### src/rtl/line_engine.sv
// Bresenham line rasterizer: latches endpoints/colour from CPU strobes and emits one
// frame-buffer pixel write per valid/ready handshake. Define LINE_ENGINE_CLIP_EN to skip off-screen points.
module line_engine #(
  parameter logic [31:0] FB_BASE = 32'h1080_0000,
  parameter int          H_RES   = 800,
  parameter int          V_RES   = 600
) (
  input  logic        clk,
  input  logic        rst,
  input  logic [9:0]  line_point,
  input  logic        line_x0_valid,
  input  logic        line_y0_valid,
  input  logic        line_x1_valid,
  input  logic        line_y1_valid,
  input  logic [31:0] line_color,
  input  logic        line_color_valid,
  input  logic        line_trigger,
  output logic        line_ready,
  output logic        pix_valid,
  input  logic        pix_ready,
  output logic [31:0] pix_addr,
  output logic [31:0] pix_data,
  output logic [3:0]  pix_we
);

  typedef enum logic [1:0] {IDLE, SETUP, DRAW} state_t;
  state_t state;

  logic [9:0]  cfg_x0, cfg_y0, cfg_x1, cfg_y1;
  logic [23:0] cfg_color;

  logic [9:0]  x0_p0, y0_p0, x1_p0, y1_p0;
  logic [23:0] color_p0;

  logic               steep_p1, yneg_p1;
  logic signed [11:0] x_end_p1, dx_p1, dy_p1, err_p1, cur_x_p1, cur_y_p1;

  logic [7:0] unused_color_hi;
  assign unused_color_hi = line_color[31:24];

  function automatic logic signed [11:0] abs12(input logic signed [11:0] v);
    return (v < 0) ? -v : v;
  endfunction

  function automatic logic [31:0] pix_address(input logic [9:0] px, input logic [9:0] py);
    return FB_BASE + {10'b0, py, px, 2'b00};
  endfunction

  // Setup stage: octant normalisation of the captured endpoints
  logic signed [11:0] ax0, ay0, ax1, ay1;
  logic signed [11:0] p0x, p0y, p1x, p1y;
  logic signed [11:0] s_x0, s_y0, s_x1, s_y1, s_dx, s_dy;
  logic               s_steep, s_yneg;
  logic [9:0]         s_px, s_py;

  always_comb begin
    ax0 = $signed({2'b00, x0_p0});
    ay0 = $signed({2'b00, y0_p0});
    ax1 = $signed({2'b00, x1_p0});
    ay1 = $signed({2'b00, y1_p0});
    s_steep = abs12(ay1 - ay0) > abs12(ax1 - ax0);
    p0x = s_steep ? ay0 : ax0;
    p0y = s_steep ? ax0 : ay0;
    p1x = s_steep ? ay1 : ax1;
    p1y = s_steep ? ax1 : ay1;
    if (p0x > p1x) begin
      s_x0 = p1x; s_y0 = p1y; s_x1 = p0x; s_y1 = p0y;
    end else begin
      s_x0 = p0x; s_y0 = p0y; s_x1 = p1x; s_y1 = p1y;
    end
    s_dx   = s_x1 - s_x0;
    s_dy   = abs12(s_y1 - s_y0);
    s_yneg = !(s_y0 < s_y1);
    s_px   = s_steep ? s_y0[9:0] : s_x0[9:0];
    s_py   = s_steep ? s_x0[9:0] : s_y0[9:0];
  end

  // Draw stage: next stepper point after the current one is consumed
  logic signed [11:0] t_err, n_x, n_y, n_err;
  logic [9:0]         n_px, n_py;

  always_comb begin
    t_err = err_p1 - dy_p1;
    n_x   = cur_x_p1 + 12'sd1;
    if (t_err < 0) begin
      n_y   = yneg_p1 ? cur_y_p1 - 12'sd1 : cur_y_p1 + 12'sd1;
      n_err = t_err + dx_p1;
    end else begin
      n_y   = cur_y_p1;
      n_err = t_err;
    end
    n_px = steep_p1 ? n_y[9:0] : n_x[9:0];
    n_py = steep_p1 ? n_x[9:0] : n_y[9:0];
  end

  logic s_vis, n_vis;
`ifdef LINE_ENGINE_CLIP_EN
  function automatic logic in_view(input logic [9:0] px, input logic [9:0] py);
    return (int'({22'b0, px}) < H_RES) && (int'({22'b0, py}) < V_RES);
  endfunction
  assign s_vis = in_view(s_px, s_py);
  assign n_vis = in_view(n_px, n_py);
`else
  localparam int unused_res = H_RES + V_RES;
  assign s_vis = 1'b1;
  assign n_vis = 1'b1;
`endif

  always_ff @(posedge clk) begin
    if (rst) begin
      state      <= IDLE;
      line_ready <= 1'b1;
      pix_valid  <= 1'b0;
      pix_we     <= 4'h0;
      pix_addr   <= '0;
      pix_data   <= '0;
      cfg_x0     <= '0;
      cfg_y0     <= '0;
      cfg_x1     <= '0;
      cfg_y1     <= '0;
      cfg_color  <= '0;
      x0_p0      <= '0;
      y0_p0      <= '0;
      x1_p0      <= '0;
      y1_p0      <= '0;
      color_p0   <= '0;
      steep_p1   <= 1'b0;
      yneg_p1    <= 1'b0;
      x_end_p1   <= '0;
      dx_p1      <= '0;
      dy_p1      <= '0;
      err_p1     <= '0;
      cur_x_p1   <= '0;
      cur_y_p1   <= '0;
    end else begin
      if (line_x0_valid)    cfg_x0    <= line_point;
      if (line_y0_valid)    cfg_y0    <= line_point;
      if (line_x1_valid)    cfg_x1    <= line_point;
      if (line_y1_valid)    cfg_y1    <= line_point;
      if (line_color_valid) cfg_color <= line_color[23:0];

      case (state)
        IDLE: begin
          if (line_trigger) begin
            x0_p0      <= cfg_x0;
            y0_p0      <= cfg_y0;
            x1_p0      <= cfg_x1;
            y1_p0      <= cfg_y1;
            color_p0   <= cfg_color;
            line_ready <= 1'b0;
            state      <= SETUP;
          end
        end
        SETUP: begin
          steep_p1  <= s_steep;
          yneg_p1   <= s_yneg;
          x_end_p1  <= s_x1;
          dx_p1     <= s_dx;
          dy_p1     <= s_dy;
          err_p1    <= s_dx >>> 1;
          cur_x_p1  <= s_x0;
          cur_y_p1  <= s_y0;
          pix_valid <= s_vis;
          pix_we    <= s_vis ? 4'hF : 4'h0;
          pix_addr  <= pix_address(s_px, s_py);
          pix_data  <= {8'h00, color_p0};
          state     <= DRAW;
        end
        DRAW: begin
          // A skipped (invisible) point advances as if it had been accepted
          if (!pix_valid || pix_ready) begin
            if (cur_x_p1 == x_end_p1) begin
              pix_valid  <= 1'b0;
              pix_we     <= 4'h0;
              line_ready <= 1'b1;
              state      <= IDLE;
            end else begin
              cur_x_p1  <= n_x;
              cur_y_p1  <= n_y;
              err_p1    <= n_err;
              pix_valid <= n_vis;
              pix_we    <= n_vis ? 4'hF : 4'h0;
              pix_addr  <= pix_address(n_px, n_py);
            end
          end
        end
        default: begin
          pix_valid  <= 1'b0;
          pix_we     <= 4'h0;
          line_ready <= 1'b1;
          state      <= IDLE;
        end
      endcase
    end
  end

endmodule

### config.mk
export PLATFORM = asap7
export DESIGN_NAME = line_engine
export DESIGN_NICKNAME = d
export VERILOG_FILES = /design/src/rtl/line_engine.sv
export SDC_FILE = /design/constraint.sdc
export NUM_CORES = 1
export LEC_CHECK = 0
export BUFFER_PORTS_ARGS = -buffer_cell BUFx2_ASAP7_75t_R
export CAP_MARGIN = 10
export CORE_ASPECT_RATIO = 1.2
export CORE_MARGIN = 1.2
export CORE_UTILIZATION = 45
export CORNER = TC
export DETAILED_ROUTE_END_ITERATION = 8
export PLACE_DENSITY_LB_ADDON = 0.1
export REMOVE_ABC_BUFFERS = 1
export SLEW_MARGIN = 20
export SYNTH_ARGS = -nofsm -noshare
export SYNTH_HDL_FRONTEND = slang
export SYNTH_SLANG_ARGS = --single-unit
### constraint.sdc
# times in ps, capacitances in fF
create_clock -name clk -period 840 [get_ports clk]
set_input_delay 168 -clock clk [delete_from_list [all_inputs] [get_ports clk]]
set_output_delay 168 -clock clk [all_outputs]
set_load 5 [all_outputs]
### Word level (Yosys, flattened, before mapping)

Cells that the tools add are included.

* input port bits: 51
* bits in registers: 266

* multiplexer cells: 44
* $add $sub $neg: 14
* reductions and logical operators: 11
* bitwise gates (word level): 2
* magnitude comparators: 7
* equal/unequal tests: 8

Operator list (number)
* 12-bit two-way mux: 12
* 10-bit two-way mux: 12
* 12-bit case mux with 2 select lines: 3
* 32-bit two-way mux: 2
* 32-bit case mux with 2 select lines: 1
* 29-bit by 22-bit adder with 30-bit output (first input constant): 2
* 11-bit negation with 12-bit output: 3
* 11-bit by 1-bit < comparator with 1-bit output (second input constant): 3
* 10-bit by 10-bit subtractor with 11-bit output: 3
* 12-bit by 2-bit adder with 12-bit output (second input constant): 2
* 12-bit subtractor: 2
* 12-bit adder: 1
* 12-bit equality test: 1
* 12-bit > comparator: 1
* 12-bit by 1-bit < comparator with 1-bit output (second input constant): 1
* 12-bit < comparator: 1
* 4-bit case mux with 3 select lines: 1
* 12-bit by 2-bit subtractor with 12-bit output (second input constant): 1
* 10-bit > comparator: 1
* 2-bit inequality test (second input constant): 5
* 4-bit two-way mux: 2
* 4-bit AND reduction: 2
* 2-bit two-way mux: 3
* 1-bit case mux with 3 select lines: 2
* other kinds (11): 19

### Longest topological paths before layout

* word-level depth: 10
* gate-level depth with buffers: 30

### Worst setup path after synthesis

No wires, ideal clock.

* path type: reg-to-reg
* start: reg x0_p0[0]
* end: reg dy_p1[5]
* buffers on the path: 3
* library setup time: 20.1 ps
* stages on the path, launching flop included: 30
* clock period less this slack: 962.9 ps
* arrival time: 942.8 ps
* setup slack: -122.9 ps
* cells stage by stage: DFFHQNx1 > INVx1 > AND2x2 > FAx1 > OR2x2 > AO221x1 > AO32x1 > XOR2x2 > OR5x1 > NAND2x1 > XNOR2x2 > XNOR2x2 > OR4x1 > OR3x1 > BUFx6f > BUFx2 > OA211x2 > AO21x2 > NAND2x1 > AO22x1 > AOI211x1 > BUFx6f > OAI21x1 > AO221x1 > AO211x2 > AOI221x1 > OR5x1 > AND3x1 > XOR2x2 > OA211x2

* longest elaborated chain between the ends: 10
* elaborated cells on any way between the ends: 16
* classes of those cells: 4 x add/sub; 4 x order compare; 8 x mux

Ends and longest elaborated chain
* start: declaration: RTL line 32 `logic [9:0] x0_p0, y0_p0, x1_p0, y1_p0;`
* start signal: assignment: RTL line 145 `x0_p0 <= cfg_x0;`
* 10-bit by 10-bit subtractor with 11-bit output: RTL line 61 `s_steep = abs12(ay1 - ay0) > abs12(ax1 - ax0);`
* 11-bit negation with 12-bit output / 11-bit by 1-bit < comparator with 1-bit output (equally long branches): RTL line 42 `return (v < 0) ? -v : v;`
* 12-bit two-way mux: RTL line 42
* 12-bit > comparator: RTL line 61
* 10-bit two-way mux (on tied branches): RTL line 62, 64
* 10-bit > comparator: RTL line 66 `if (p0x > p1x) begin`
* 10-bit two-way mux: RTL line 66
* 10-bit by 10-bit subtractor with 11-bit output (*): RTL line 72 `s_dy = abs12(s_y1 - s_y0);`
* 11-bit negation with 12-bit output / 11-bit by 1-bit < comparator with 1-bit output (equally long branches): RTL line 42
* 12-bit two-way mux (*): RTL line 42
* end signal: assignment: RTL line 159 `dy_p1 <= s_dy;`
* end: declaration: RTL line 36 `logic signed [11:0] x_end_p1, dx_p1, dy_p1, err_p1, cur_x_p1, cur_y_p1;`

Every way passes the cells marked *; elsewhere a longest branch is shown, timed or not.
A chain may end at the register's enable or synchronous reset.

### Worst setup path in the final report

Same ends and word-level chain as after synthesis.

==> flow_summary.ini <==
[status]
violations = setup timing
outcome = complete, but fails checks

[yosys]
synth.top_cell.area_share = 0.291
synthArstFlopShare = 0
synth_top_cell_by_area = DFFHQNx1
synthDistinctLibCells = 45
synth.area.top_cells = DFFHQNx1, OA211x2, NAND2x1, AO21x1, BUFx2
synthTopCellsByCount = DFFHQNx1, OA211x2, NAND2x1
ys_seq_area_frac = 0.291
avgSynthCellArea_um2 = 0.123
syn_inst = 1975
ys_ff_latch = 243
synthesis.area_um2 = 243
yosysWarningCount = 1
synth_flop_cell = DFFHQNx1
synth_most_common_cell = DFFHQNx1

[critical_path]
cpPeakStageDelay_ps = 58
r2r_slack_ps = -137
crit_type = reg2reg
crit_start = x0_p0[0]$_SDFFE_PP0P_
r2r-end = dy_p1[5]$_SDFFE_PP0P_
reg2reg_from = x0_p0[0]$_SDFFE_PP0P_
critPathSlowestCell = OR5x1
cp-start-kind = flop
cp.required_ps = 909
crit_arrival_ps = 1046
worstSetupEndpoint = dy_p1[5]$_SDFFE_PP0P_
path_max_fanout = 8
worstSetupEndpointType = flop
r2r_cells = 29

[sta]
final.min_clock_period_ps = 977
worst_clock_skew_ps = 9.00
fmax_mhz = 1020
period_share = 1.16
tightest_slew_ps = 240
hold_viol = 0
setup_violations = 64
maxSlewHeadroom = 0.249
hold_slack_ps = 52.8
tns_ps = -3888
rsz0062_at_grt = yes
setup_slack_ps = -137
slew_viol_final = 0

[clocking]
numCtsBuffers = 15
cts_tree = built
root_buffer = BUFx8
holdBufCountCts = 0
clock_path_buffers = 3
cts.clk_slew.worst_paths_ps = 18
clock_latency_ps = 88
clock_sinks = 243
htreeDepth = 1

[placement]
port_buffers = 94
place_inst = 2397
gp_congestion = 0.591
hpwl_um = 4600

[grt]
grt_max_degree = 102
grt-ovfl-total = 0
grt_use_total = 0.106
grt_pass1_wl_um = 9010
grt_pass1_vias = 16800

[detailed_routing]
drc = 0
vias = 18700
ant_nets = 0
drt_iter0_markers = 493
wl_per_cell_um = 2.43
viasPerCell = 7.61
totalWireLength_um = 5950
drtPass1Iterations = 4

[hold_path]
hp-class = reg2reg

[finish]
syn_to_final_growth_pct = 15.4
drive_above_1_share = 0.477
num_antenna_cells = 0
final_nets = 2330
finalNonFillerCells = 2450

[floorplanning]
pin_count = 121
rows = 93
coreArea_um2 = 532
initial_core_util = 0.458
die_w_um = 23.6
dieArea_um2 = 658
die_h_um = 27.9

[run]
maxCapViolCount = 0
-- logic make-up after synthesis --
logic type	share of synthesized area
AND/OR/NAND/NOR	0.212
AO/OA/AOI/OAI	0.304
other	0.000180
XOR/XNOR	0.0705
flip-flops	0.291
adder cells (fa/ha/maj)	0.0354
buffers and inverters	0.0860
-- cell type report --
cell class / instances / area [um^2]
clock buffers: 21 / 5.39
clock inverters: 2 / 0.219
fillers: 2840 / 251
inverters: 193 / 8.54
multi-input cells: 1374 / 152
flip-flops and latches: 243 / 70.9
well taps: 186 / 5.42
tie cells: 18 / 0.787
repair buffers: 413 / 37.5
-- cell usage in the layout, fill, tap and decap left out, drive strengths merged, types with 20 or more instances in the layout --
master and instances:
AND2 98, AND3 38, AO21 127, AO22 24, AO221 20, AOI21 38, AOI211 21, BUF 434
DFFHQN 243, FA 21, INV 195, MAJ 33, NAND2 212, NOR2 52, OA21 97, OA211 233
OAI21 25, OR2 38, OR3 109, XNOR2 72, XOR2 34
-- routing by layer --
metal	track usage	up-vias	share of wire	routed length, um
M5	0.0159	0	0.022	129
M1	-	7347	-	-
M4	0.0186	97	0.075	444
M6	0	0	0	0
M7	0	-	0	0
M3	0.233	846	0.51	3050
M2	0.243	10400	0.39	2330
-- per-stage QoR --
stage | cell area, um^2 | setup slack [ps] | util
after floorplan | 232 | -451 | -
after global placement | 270 | -137 | 0.507
after detailed placement | 270 | -140 | 0.507
after CTS | 278 | -135 | 0.524
after global routing | 281 | -162 | 0.528
final | 281 | -137 | 0.528
-- sequential cells by signal (all words and copies together) (netlist names) --
signal      cells
pix_addr       21
pix_data       24
state           2
cfg_y1         10
cfg_x1         10
cfg_color      24
cur_x_p1       12
line_ready      1
y0_p0          10
err_p1         12
steep_p1        1
x_end_p1       10
yneg_p1         1
cfg_y0         10
dx_p1          10
cur_y_p1       10
x1_p0          10
cfg_x0         10
color_p0       24
y1_p0          10
x0_p0          10
pix_we          1
dy_p1          10
-- worst min-delay path by stage --
stage	depth (start not counted)	to	startpoint
2_1_floorplan	1	dx_p1[2]$_SDFFE_PP0P_	dx_p1[2]$_SDFFE_PP0P_
3_3_place_gp	1	line_ready$_SDFFE_PP1P_	line_ready$_SDFFE_PP1P_
3_5_place_dp	1	line_ready$_SDFFE_PP1P_	line_ready$_SDFFE_PP1P_
4_1_cts	1	line_ready$_SDFFE_PP1P_	line_ready$_SDFFE_PP1P_
5_1_grt	1	line_ready$_SDFFE_PP1P_	line_ready$_SDFFE_PP1P_
6_report	1	line_ready$_SDFFE_PP1P_	line_ready$_SDFFE_PP1P_
-- timing repair --
action	CTS	global route
setup endpoints to repair	66	72
endpoints found under the hold margin	0	0
cloned	5	0
pin swaps	17	39
setup buffers	15	12
resized for setup	43	26
-- worst max-delay path, delay by kind of cell (launching register included) --
kind                       cells  cell delay [ps]
adders and majority gates      1               25
xor gates and xnor gates       4              133
buffers and inverters          4              101
AOI/OAI and AO/OA             11              334
and+or+nand+nor                9              305
DFF                            1               54
Power is not shown: default switching activity piles up to over one toggle a cycle in this logic, so the estimate is an artifact.
